===== config.mk =====
export PLATFORM = ihp-sg13g2
export DESIGN_NAME = i2c_target
export DESIGN_NICKNAME = d
export VERILOG_FILES = /design/src/rtl/i2c_target.sv
export SDC_FILE = /design/constraint.sdc
export NUM_CORES = 1
export LEC_CHECK = 0
export ABC_AREA = 1
export BUFFER_PORTS_ARGS = -buffer_cell sg13g2_buf_2
export CORE_AREA = 20 20 121 124
export DETAILED_ROUTE_END_ITERATION = 10
export DIE_AREA = 0 0 141 144
export MAX_ROUTING_LAYER = Metal4
export SETUP_SLACK_MARGIN = 0.1
export SLEW_MARGIN = 25
export SYNTH_ARGS = -nofsm -noshare
export SYNTH_HDL_FRONTEND = slang
export SYNTH_SLANG_ARGS = --single-unit

===== constraint.sdc =====
create_clock -name ref_clk -period 1 [get_ports ref_clk]
set_input_delay 0.05 -clock ref_clk [delete_from_list [all_inputs] [get_ports ref_clk]]
set_output_delay 0.05 -clock ref_clk [all_outputs]
set_load 0.01 [all_outputs]

===== src/rtl/i2c_target.sv =====
`timescale 1ns/1ps
// i2c_target: byte-level I2C target (responder) with a 7-bit address.
//   Detects START/STOP and ACKs its own address. It delivers written bytes to
//   the fabric and returns read bytes supplied by the fabric. It only ever pulls
//   SDA low (sda_oe); the top level owns the actual tristate.
// Optional build macro: I2C_TARGET_GLITCH_FILTER_EN adds a 3-sample stability
//   filter after the synchronizers (+3 cycles latency).
// Ports:
//   ref_clk   in   system clock (48 MHz)
//   rst_n     in   asynchronous active-low reset
//   scl_in    in   raw SCL pin level (asynchronous)
//   sda_in    in   raw SDA pin level (asynchronous)
//   sda_oe    out  1 = pull SDA low
//   wr_data   out  last byte written by the controller
//   wr_valid  out  one-cycle strobe, wr_data is new
//   rd_data   in   next byte to return on a read
//   rd_strobe out  one-cycle strobe, rd_data was loaded
//   busy      out  address matched, transfer in progress
module i2c_target #(
   parameter logic [6:0] ADDR = 7'h42
) (
   input  logic       ref_clk,
   input  logic       rst_n,
   input  logic       scl_in,
   input  logic       sda_in,
   output logic       sda_oe,
   output logic [7:0] wr_data,
   output logic       wr_valid,
   input  logic [7:0] rd_data,
   output logic       rd_strobe,
   output logic       busy
);

   typedef enum logic [2:0] {
      S_IDLE, S_ADDR, S_ADDR_ACK, S_WRITE, S_WRITE_ACK, S_READ, S_READ_ACK, S_IGNORE
   } state_e;

   // 2-flop synchronizers, reset to the idle-bus level
   logic [1:0] scl_sync_q, sda_sync_q;

   always_ff @(posedge ref_clk or negedge rst_n) begin
      if (!rst_n) begin
         scl_sync_q <= 2'b11;
         sda_sync_q <= 2'b11;
      end else begin
         scl_sync_q <= {scl_sync_q[0], scl_in};
         sda_sync_q <= {sda_sync_q[0], sda_in};
      end
   end

   logic scl_l, sda_l;

`ifdef I2C_TARGET_GLITCH_FILTER_EN
   // Filtered level follows the line only after the current sample and the
   // two previous ones agree; spikes of 2 cycles or less never get through.
   logic [1:0] scl_hist_q, sda_hist_q;
   logic       scl_filt_q, sda_filt_q;

   always_ff @(posedge ref_clk or negedge rst_n) begin
      if (!rst_n) begin
         scl_hist_q <= 2'b11;
         sda_hist_q <= 2'b11;
         scl_filt_q <= 1'b1;
         sda_filt_q <= 1'b1;
      end else begin
         scl_hist_q <= {scl_hist_q[0], scl_sync_q[1]};
         sda_hist_q <= {sda_hist_q[0], sda_sync_q[1]};
         if ({scl_hist_q, scl_sync_q[1]} == 3'b111)      scl_filt_q <= 1'b1;
         else if ({scl_hist_q, scl_sync_q[1]} == 3'b000) scl_filt_q <= 1'b0;
         if ({sda_hist_q, sda_sync_q[1]} == 3'b111)      sda_filt_q <= 1'b1;
         else if ({sda_hist_q, sda_sync_q[1]} == 3'b000) sda_filt_q <= 1'b0;
      end
   end

   assign scl_l = scl_filt_q;
   assign sda_l = sda_filt_q;
`else
   assign scl_l = scl_sync_q[1];
   assign sda_l = sda_sync_q[1];
`endif

   // Edge detection on the (filtered) line levels
   logic scl_prev_q, sda_prev_q;

   always_ff @(posedge ref_clk or negedge rst_n) begin
      if (!rst_n) begin
         scl_prev_q <= 1'b1;
         sda_prev_q <= 1'b1;
      end else begin
         scl_prev_q <= scl_l;
         sda_prev_q <= sda_l;
      end
   end

   logic scl_rise_d, scl_fall_d, scl_stable_hi_d, start_d, stop_d;

   assign scl_rise_d      = scl_l & ~scl_prev_q;
   assign scl_fall_d      = ~scl_l & scl_prev_q;
   // SCL must be high in both samples: a simultaneous SCL edge wins over SDA
   assign scl_stable_hi_d = scl_l & scl_prev_q;
   assign start_d         = scl_stable_hi_d & sda_prev_q & ~sda_l;
   assign stop_d          = scl_stable_hi_d & ~sda_prev_q & sda_l;

   state_e     state_q;
   logic [2:0] cnt_q;
   logic [7:0] sh_q;
   logic       rw_q;
   logic       ph_q;      // second phase of an ACK slot
   logic       sda_oe_q, wr_valid_q, rd_strobe_q, busy_q;
   logic [7:0] wr_data_q;

   always_ff @(posedge ref_clk or negedge rst_n) begin
      if (!rst_n) begin
         state_q     <= S_IDLE;
         cnt_q       <= 3'd0;
         sh_q        <= 8'h00;
         rw_q        <= 1'b0;
         ph_q        <= 1'b0;
         sda_oe_q    <= 1'b0;
         wr_valid_q  <= 1'b0;
         rd_strobe_q <= 1'b0;
         busy_q      <= 1'b0;
         wr_data_q   <= 8'h00;
      end else begin
         wr_valid_q  <= 1'b0;
         rd_strobe_q <= 1'b0;
         if (stop_d) begin
            state_q  <= S_IDLE;
            sda_oe_q <= 1'b0;
            busy_q   <= 1'b0;
         end else if (start_d) begin
            state_q  <= S_ADDR;
            cnt_q    <= 3'd0;
            sda_oe_q <= 1'b0;
            busy_q   <= 1'b0;
            ph_q     <= 1'b0;
         end else begin
            case (state_q)
               S_IDLE: ;
               S_ADDR: begin
                  if (scl_rise_d) begin
                     sh_q  <= {sh_q[6:0], sda_l};
                     cnt_q <= cnt_q + 3'd1;
                     if (cnt_q == 3'd7) begin
                        // sh_q[6:0] already holds the 7 address bits; sda_l is R/W
                        if (sh_q[6:0] == ADDR) begin
                           busy_q  <= 1'b1;
                           rw_q    <= sda_l;
                           ph_q    <= 1'b0;
                           state_q <= S_ADDR_ACK;
                        end else begin
                           state_q <= S_IGNORE;
                        end
                     end
                  end
               end
               S_ADDR_ACK: begin
                  if (scl_fall_d) begin
                     if (!ph_q) begin
                        sda_oe_q <= 1'b1;
                        ph_q     <= 1'b1;
                     end else if (!rw_q) begin
                        sda_oe_q <= 1'b0;
                        state_q  <= S_WRITE;
                     end else begin
                        sh_q        <= rd_data;
                        rd_strobe_q <= 1'b1;
                        sda_oe_q    <= ~rd_data[7];
                        state_q     <= S_READ;
                     end
                  end
               end
               S_WRITE: begin
                  if (scl_rise_d) begin
                     sh_q  <= {sh_q[6:0], sda_l};
                     cnt_q <= cnt_q + 3'd1;
                  end else if (scl_fall_d && cnt_q == 3'd0) begin
                     // counter wrapped: a full byte has been shifted in
                     wr_data_q  <= sh_q;
                     wr_valid_q <= 1'b1;
                     sda_oe_q   <= 1'b1;
                     state_q    <= S_WRITE_ACK;
                  end
               end
               S_WRITE_ACK: begin
                  if (scl_fall_d) begin
                     sda_oe_q <= 1'b0;
                     state_q  <= S_WRITE;
                  end
               end
               S_READ: begin
                  if (scl_rise_d) begin
                     cnt_q <= cnt_q + 3'd1;
                  end else if (scl_fall_d) begin
                     if (cnt_q == 3'd0) begin
                        sda_oe_q <= 1'b0;
                        ph_q     <= 1'b0;
                        state_q  <= S_READ_ACK;
                     end else begin
                        sh_q     <= {sh_q[6:0], 1'b0};
                        sda_oe_q <= ~sh_q[6];
                     end
                  end
               end
               S_READ_ACK: begin
                  if (scl_rise_d) begin
                     if (sda_l) begin
                        busy_q  <= 1'b0;
                        state_q <= S_IGNORE;
                     end else begin
                        ph_q <= 1'b1;
                     end
                  end else if (scl_fall_d && ph_q) begin
                     sh_q        <= rd_data;
                     rd_strobe_q <= 1'b1;
                     sda_oe_q    <= ~rd_data[7];
                     ph_q        <= 1'b0;
                     state_q     <= S_READ;
                  end
               end
               S_IGNORE: sda_oe_q <= 1'b0;
               default:  state_q  <= S_IDLE;
            endcase
         end
      end
   end

   assign sda_oe    = sda_oe_q;
   assign wr_data   = wr_data_q;
   assign wr_valid  = wr_valid_q;
   assign rd_strobe = rd_strobe_q;
   assign busy      = busy_q;

endmodule

==> results of run 1 <==
[state kept, by name (all words and copies together), names as in the netlist, 2 cells and up]
register and cells:
cnt_q 3, state_q 3, sh_q 8, scl_sync_q 2, wr_data 8, sda_sync_q 2
[cells in the final DEF (no fill, tap or decap)]
cell and count:
a22oi_1 1, dfrbpq_1 28, buf_2 32, inv_8 1, nand3_1 15, nand3b_1 1
dlygate4sd3_1 2, inv_2 7, a21oi_1 16, inv_4 3, nand4_1 2, buf_1 73
mux2_1 1, nor2_2 20, o21ai_1 26, inv_1 28, nor3_1 1, nor2b_2 1
nand2_1 45, nand2b_1 1, nor3_2 3, and3_1 1, a21oi_2 5, nand2_2 22
nor2b_1 5, a221oi_1 1, buf_4 11, nor2_1 15, and2_1 2, dfrbpq_2 6
buf_8 9
[final timing paths]
check,start,endpoint,slack [ps],depth (start not counted)
max,scl_sync_q[1],sh_q[2],-140,8
min,rst_n,sda_sync_q[0],40,1
max reg2reg,scl_sync_q[1],sh_q[2],-140,8
min reg2reg,sda_sync_q[0],sda_sync_q[1],200,0
max in group asynchronous,rst_n,state_q[0],670,2
min in group ref_clk,rd_data[7],sh_q[7],70,3
[power by group through the flow]
stage               sequential [uW]  combinational [uW]  clock [uW]
floorplan                      2800                1570           0
global placement               2780                2490           0
detailed placement             2790                2500           0
CTS                            2760                2670         731
global route                   2820                3430         784
finish                         2780                3100         703
[through the flow]
stage               setup TNS, ps  worst slack, ps  hold WS [ps]    util  power (uW)
floorplan                  -162.7           -20.59         100.8       -        4373
global placement           -835.7           -76.73         157.5  0.4255        5262
detailed placement         -952.4           -91.37         159.0  0.4255        5293
CTS                         -1004           -91.15         34.42  0.4623        6169
global route                -3240           -219.0         27.75  0.4918        7034
finish                      -1659           -137.6         36.26  0.4918        6587
[kinds of logic (layout without fill, tap and decap cells)]
logic type      count (synthesis)  count (layout)  share of synthesized area
compound gates                 49              49                     0.1316
buf+inv                        37             166                    0.07259
mux                             1               1                   0.005222
flops                          34              34                     0.4794
simple gates                  134             134                     0.3112
[area by class of cell]
cell class / instances / area, um^2 / area share
inverters: 33 / 221.4 / 0.04544
flip-flops and latches: 34 / 1677 / 0.3441
repair buffers: 117 / 1087 / 0.2231
clock inverters: 6 / 32.66 / 0.006704
clock buffers: 10 / 137.9 / 0.02831
multi-input cells: 184 / 1716 / 0.3523
[cell usage after synthesis]
master | n | share of area
a21oi_1 | 20 | 0.052
a21oi_2 | 1 | 0.0042
a221oi_1 | 1 | 0.0042
a22oi_1 | 1 | 0.0031
and2_1 | 2 | 0.0052
and3_1 | 1 | 0.0037
buf_1 | 1 | 0.0021
buf_2 | 1 | 0.0026
buf_4 | 1 | 0.0042
buf_8 | 1 | 0.0068
dfrbpq_1 | 34 | 0.48
inv_1 | 27 | 0.042
inv_2 | 4 | 0.0084
inv_4 | 2 | 0.0063
mux2_1 | 1 | 0.0052
nand2_1 | 61 | 0.13
nand2_2 | 6 | 0.019
nand2b_1 | 1 | 0.0026
nand3_1 | 15 | 0.039
nand3b_1 | 1 | 0.0037
nand4_1 | 2 | 0.0063
nor2_1 | 30 | 0.063
nor2_2 | 5 | 0.016
nor2b_1 | 6 | 0.016
nor3_1 | 4 | 0.010
o21ai_1 | 26 | 0.068
[repair_timing]
| action | CTS | global route |
|---|---|---|
| hold buffers | 2 | 0 |
| cloned | 0 | 0 |
| endpoints found under the hold margin | 2 | 0 |
| endpoints found under the setup margin | 27 | 28 |
| pin swaps | 23 | 23 |
| setup buffers | 10 | 10 |
| gates resized for setup | 24 | 39 |
[per-layer routing]
layer	part of all wire	track usage	wire [um]	vias up
Metal1	-	-	-	1104
Metal2	0.56	0.1285	4353	932
Metal3	0.40	0.08155	3103	51
Metal4	0.040	0	312	0
Metal5	0	-	0	-
==> flow_summary.toml, run 1 <==
[status]
status = "complete, but fails checks"
failed_checks = "negative setup slack"

[logic_synthesis]
syn_nets = 267
avgSynthCellArea_um2 = 13.63
yosysSeqAreaShare = 0.4794
synth_cells = 255
synth_seq_cells = 34
yosysUniqueCellTypes = 26
yosys_warnings = 1
syn_area_um2 = 3475

[sta]
slew_headroom = 0.9098
drv_fanout = 0
grt_setup_unrepaired = "true"
slew_viol_final = 0
fmax_mhz = 879.1
min_period_ps = 1138
tightest_slew_ps = 226.2
final-hold-violation-count = 0
clock_skew_ps = 9.741
finalWorstSetupSlack_ps = -137.6
setup_viol = 21
timing.final.crit_share = 1.138

[critical_path]
worst_path_largest_cell_delay_ps = 200
cp_cell_sequence = "buf_2 -> nand2_2 -> nor2_2 -> o21ai_1 -> nor2b_2 -> nand2_2 -> buf_8 -> o21ai_1"
startpoint_type = "flip-flop"
worstPathBufferInverterCount = 2
required_ps = 1090
critPathSlowestCell = "dfrbpq_2"
path_class = "flip-flop to flip-flop"
crit_arrival_ps = 1230
crit_family = "simple AND/OR/NAND/NOR gates"
crit_fanout = 5
endpoint_kind = "flip-flop"

[power]
clockPowerShare = 0.107
p_comb_frac = 0.471
irDropWorstVdd_uv = 7832
intPower_uw = 4340
p_switching_uw = 2247
leakagePower_uw = 0.3375
seqPwrFrac = 0.422
power.density_nw_per_um2 = 1352
sw_frac_of_total = 0.3411

[finish]
fill_cells = 633
finalNonFillerCells = 384
final_area_um2 = 4872
final_layout_size_suffix_gt1_frac = 0.3125
synthToLayoutAreaGrowth_pct = 40.21
final_nets = 391
antenna_cells = 0

[clock_network]
cts-root-buf = "buf_4"
clock_path_buffers = 2
clock-sinks = 34
tritoncts = "done"
worstSkewPairLatency_ps = 230
path_clk_slew_ps = 40
h-tree-depth = 3
numCtsBuffers = 9

[flow_run]
drv_cap = 0

[grt]
grt_overflow = 0
grt_pass1_vias = 2059
grt_pass1_wl_um = 11710
antenna_found_initial = 0
grt_usage = 0.07099
grt_max_degree = 9

[route]
post_drt_wl_per_cell_um = 20.23
ant_nets = 0
via_per_inst = 5.435
first_pass_iters = 4
first_iter_violations = 101
num_vias = 2087
wirelength_um = 7769
drc = 0

[floorplanning]
fp.dieW_um = 141
rows = 26
die-area_um2 = 20300
num_io_pins = 24
start_util = 0.3507
chipHeight_um = 144
core_area_um2 = 9907
nWellTaps = 0

[placed_design]
dp_hpwl_um = 5553
io_buffers = 23
dpl-instance-area_um2 = 4215
dp_cells = 346
place_congestion = 0.5756

[worst_hold_path]
hold_path_class = "primary input to async pin"
(Power assumes the default switching activity.)
==> run 2: changes to the inputs <==
- ABC_AREA: 1 -> default
- CORE_AREA: 20 20 121 124 -> 20 20 102 105
- DIE_AREA: 0 0 141 144 -> 0 0 122 125
- PLACE_DENSITY: default -> 0.75
==> flow_summary.toml, run 2 <==
[route]
metal2_length_um = 3898
ant_nets = 0
first_pass_iters = 4
dr_wl_metal4_um = 591
wl_metal3_um = 3110
via_per_inst = 6.244
drc = 0
first_iter_violations = 96
top_layer = "Metal4"
num_vias = 1942
post_drt_wl_per_cell_um = 24.44
wirelength_um = 7600

[placed_design]
dp_slack_ps = -175.3
place_congestion = 0.6396
dp_hpwl_um = 5481
dp_cells = 276
io_buffers = 23
dpl-instance-area_um2 = 4157

[floorplanning]
die-area_um2 = 15250
fp.dieW_um = 122
chipHeight_um = 125
rows = 21
num_io_pins = 24
start_util = 0.5157
core_area_um2 = 6477
nWellTaps = 0

[finish]
final_cell_mix = "buf_1, buf_2, dfrbpq_1"
synthToLayoutAreaGrowth_pct = 39.60
fill_cells = 272
antenna_cells = 0
final_nets = 318
finalNonFillerCells = 311
final_area_um2 = 4663
final_layout_size_suffix_gt1_frac = 0.2572
final_common_cell = "buf_1"

[grt]
grt_pass1_wl_um = 11260
antenna_found_initial = 0
grt_max_degree = 9
grt_usage = 0.09223
grt_overflow = 0
grt_pass1_vias = 1863

[sta]
slew_viol_final = 0
fmax_mhz = 837.7
tightest_slew_ps = 216.0
final-hold-violation-count = 0
setup_viol = 25
drv_fanout = 0
clock_skew_ps = 6.069
timing.final.crit_share = 1.194
slew_headroom = 0.9139
finalWorstSetupSlack_ps = -193.7
grt_setup_unrepaired = "true"
min_period_ps = 1194

[critical_path]
endpoint_kind = "flip-flop"
startpoint_type = "flip-flop"
startpoint = "scl_prev_q"
crit_end = "sh_q[6]"
reg2reg_slack_ps = -190
crit_fanout = 8
r2r_cells = 8
crit_arrival_ps = 1300
rr_endpoint = "sh_q[6]"
path_class = "flip-flop to flip-flop"
r2r_start = "scl_prev_q"
required_ps = 1110

[power]
power.density_nw_per_um2 = 1313
leakagePower_uw = 0.1540
irDropWorstVdd_uv = 9876

[clock_network]
cts-root-buf = "buf_4"
numCtsBuffers = 9
tritoncts = "done"
path_clk_slew_ps = 40
worstSkewPairLatency_ps = 230
h-tree-depth = 3
clock-sinks = 34
clock_path_buffers = 2

[logic_synthesis]
ys.flop_type = "dfrbpq_1"
synth_seq_cells = 34
syn_nets = 195
synthMostInstantiatedCell = "dfrbpq_1"
yosysUniqueCellTypes = 29
synth_top_cells_by_count = "dfrbpq_1, mux2_1, nor2_1"
yosysSeqAreaShare = 0.4987
post-synth-top-area-cell = "dfrbpq_1"
synth_top_area_share = 0.4987
syn_area_um2 = 3340
yosys_warnings = 1
synth.area.top_cells = "dfrbpq_1, mux2_1, a221oi_1"
synth_cells = 183
avgSynthCellArea_um2 = 18.25

[status]
status = "complete, but fails checks"
failed_checks = "negative setup slack"

[flow_run]
drv_cap = 0

[worst_hold_path]
hold_path_class = "primary input to async pin"
[run 2: changes by cell type after synthesis, moves of 5 or more]
cell,delta
inv_1,-18
a21oi_1,-14
nand2_2,-6
o21ai_1,-13
a221oi_1,+8
nand3_1,-9
nor2_1,-13
nor2_2,-5
mux2_1,+25
nand2_1,-55
[run 2: how the worst min path moves through the flow]
stage / from / to
detailed placement: sda_in / sda_sync_q[0]
global route: rst_n / wr_valid
floorplan: scl_in / scl_sync_q[0]
CTS: rst_n / wr_valid
global placement: scl_in / scl_sync_q[0]
finish: rst_n / wr_valid
[run 2: kinds of logic (layout without fill, tap and decap cells)]
logic type / after synthesis / after routing / synth area share
AO/OA/AOI/OAI: 34 / 34 / 0.1119
AND/OR/NAND/NOR: 67 / 67 / 0.1863
flip-flops: 34 / 34 / 0.4987
XOR/XNOR: 5 / 5 / 0.02173
multiplexers: 26 / 26 / 0.1412
buffers and inverters: 17 / 145 / 0.04020
[run 2: area by class of cell]
| type | count | area (um^2) | area share |
|---|---|---|---|
| timing repair buffer | 120 | 1143 | 0.2451 |
| sequential | 34 | 1678 | 0.3599 |
| inverter | 9 | 48.99 | 0.01051 |
| clock inverter | 6 | 32.66 | 0.007004 |
| multi-input combinational | 132 | 1622 | 0.3479 |
| clock buffer | 10 | 137.9 | 0.02957 |
[run 2: metal layers]
layer / vias up / GRT usage
Metal1: 942 / -
Metal2: 880 / 0.1714
Metal3: 120 / 0.1022
Metal4: 0 / 0.0006077
Metal5: - / -
[run 2: power breakdown]
part,internal [uW],switching [uW]
Sequential,2510,221
Combinational,1460,1230
Clock,359,344
[run 2: what timing repair did]
action | in CTS | in global routing
hold buffers | 2 | 0
setup endpoints to repair | 28 | 28
pin swaps | 7 | 17
setup buffers | 8 | 9
endpoints found under the hold margin | 2 | 0
gates resized for setup | 19 | 16
[run 2: critical path, cell delays in order, from the launching register on]
cell and delay, ps:
dfrbpq_2 200, buf_8 80, nand2b_2 100, buf_1 80, nor3_2 110, o21ai_1 130
a21o_1 160, buf_8 90, mux2_1 140
[run 2: per-stage QoR]
step / utilization / power [uW] / TNS [ps] / hold WS, ps
global route: 0.7199 / 6432 / -4298 / 37.43
global placement: 0.6417 / 5027 / -2053 / 158.0
detailed placement: 0.6417 / 5135 / -2478 / 159.2
CTS: 0.6961 / 5970 / -1992 / 46.37
floorplan: - / 4198 / -154.0 / 100.8
finish: 0.7199 / 6125 / -3326 / 54.54
==> run 3: changes to the inputs <==
- PLACE_DENSITY: 0.75 -> 0.78
==> flow_summary.toml, run 3 (same netlist as run 2, synthesis figures left out) <==
[status]
status = "complete, but fails checks"
failed_checks = "negative setup slack"

[clock_network]
clock-sinks = 34
worstSkewPairLatency_ps = 220
h-tree-depth = 3
numCtsBuffers = 9
path_clk_slew_ps = 40
tritoncts = "done"
clock_path_buffers = 2
cts-root-buf = "buf_4"

[route]
first_pass_iters = 4
wl_metal3_um = 2858
dr_wl_metal4_um = 599
via_per_inst = 5.926
num_vias = 1831
post_drt_wl_per_cell_um = 22.40
drc = 0
metal2_length_um = 3465
ant_nets = 0
first_iter_violations = 129
wirelength_um = 6922

[critical_path]
crit_end = "state_q[1]"
crit_family = "buffers and inverters"
startpoint_type = "flip-flop"
crit_fanout = 5
critPathSlowestCell = "dfrbpq_2"
r2r_cells = 9
endpoint_kind = "flip-flop"
crit_arrival_ps = 1230
worstPathBufferInverterCount = 4
path_class = "flip-flop to flip-flop"
worst_path_largest_cell_delay_ps = 190
startpoint = "scl_prev_q"
rr_endpoint = "state_q[1]"
required_ps = 1080
crit_cells = 9
cp_cell_sequence = "nor2b_2 -> buf_1 -> nor3_2 -> a22oi_1 -> buf_2 -> buf_2 -> buf_1 -> and2_1 -> a221oi_1"
reg2reg_slack_ps = -140
r2r_start = "scl_prev_q"

[finish]
synthToLayoutAreaGrowth_pct = 37.59
finalNonFillerCells = 309
register_area_um2 = 1680
antenna_cells = 0
fill_cells = 289
final_cell_mix = "buf_1, buf_2, mux2_1, dfrbpq_1, inv_1"
final_nets = 317
final_common_cell = "buf_1"
final_layout_size_suffix_gt1_frac = 0.2783
multi_input_area_um2 = 1624
final_util = 0.7095

[floorplanning]
die-area_um2 = 15250
start_util = 0.5157
num_io_pins = 24
fp.dieW_um = 122
rows = 21
chipHeight_um = 125
nWellTaps = 0
core_area_um2 = 6477

[grt]
grt_pass1_vias = 1813
grt_pass1_wl_um = 10950
grt_overflow = 0
grt_usage = 0.08859
grt_max_degree = 9
antenna_found_initial = 0

[power]
power.density_nw_per_um2 = 1325
irDropWorstVdd_uv = 11300
leakagePower_uw = 0.1526

[sta]
finalWorstSetupSlack_ps = -144.8
tightest_slew_ps = 191.7
fmax_mhz = 873.5
drv_fanout = 0
clock_skew_ps = 6.670
setup_viol = 21
slew_viol_final = 0
setup-tns-final_ps = -2198
grt_setup_unrepaired = "true"
slew_headroom = 0.9235
final-hold-violation-count = 0
timing.final.crit_share = 1.145
min_period_ps = 1145

[placed_design]
io_buffers = 23
dp_cells = 272
place_congestion = 0.5811
dp_hpwl_um = 5177

[flow_run]
drv_cap = 0

[worst_hold_path]
hold_path_class = "primary input to async pin"
-- run 3: worst min-delay path by stage --
stage                    endpoint  slack, ps  depth (start not counted)
floorplan           scl_sync_q[0]        100                          1
global placement    scl_sync_q[0]        160                          2
detailed placement  scl_sync_q[0]        160                          2
CTS                    wr_data[2]         40                          1
global route           wr_data[2]         30                          1
finish                 wr_data[3]         50                          1
-- run 3: area by class of cell --
cell class / instances / share of cell area
multi-input combinational: 132 / 0.3533
clock inverter: 6 / 0.007106
clock buffer: 9 / 0.02842
inverter: 9 / 0.01105
sequential: 34 / 0.3656
timing repair buffer: 119 / 0.2345
-- run 3: metrics by stage --
step | area, um^2 | power, uW | hold WS (ps) | setup slack (ps)
6_report | 4596 | 6092 | 50.64 | -144.8
5_1_grt | 4596 | 6403 | 31.03 | -229.9
4_1_cts | 4467 | 5859 | 37.56 | -89.97
3_5_place_dp | 4124 | 5023 | 162.4 | -123.4
3_3_place_gp | 4124 | 4964 | 159.3 | -87.38
2_1_floorplan | 3424 | 4198 | 100.8 | -35.28
-- run 3: power breakdown --
part / total (uW) / internal (uW) / switching, uW
sequential: 2720 / 2510 / 207
clock: 676 / 347 / 328
combinational: 2700 / 1490 / 1210
-- run 3: timing repair --
action | 4_1_cts | 5_1_grt
setup endpoints to repair | 27 | 27
hold buffers | 2 | 0
gates resized for setup | 17 | 15
setup buffers | 11 | 9
pin swaps | 22 | 19
hold endpoints to repair | 2 | 0
-- run 3: metal layers --
metal / global-route usage / part of all wire / up-vias
Metal1: - / - / 933
Metal2: 0.1595 / 0.50 / 797
Metal3: 0.1012 / 0.41 / 101
Metal4: 0.001823 / 0.087 / 0
Metal5: - / 0 / -
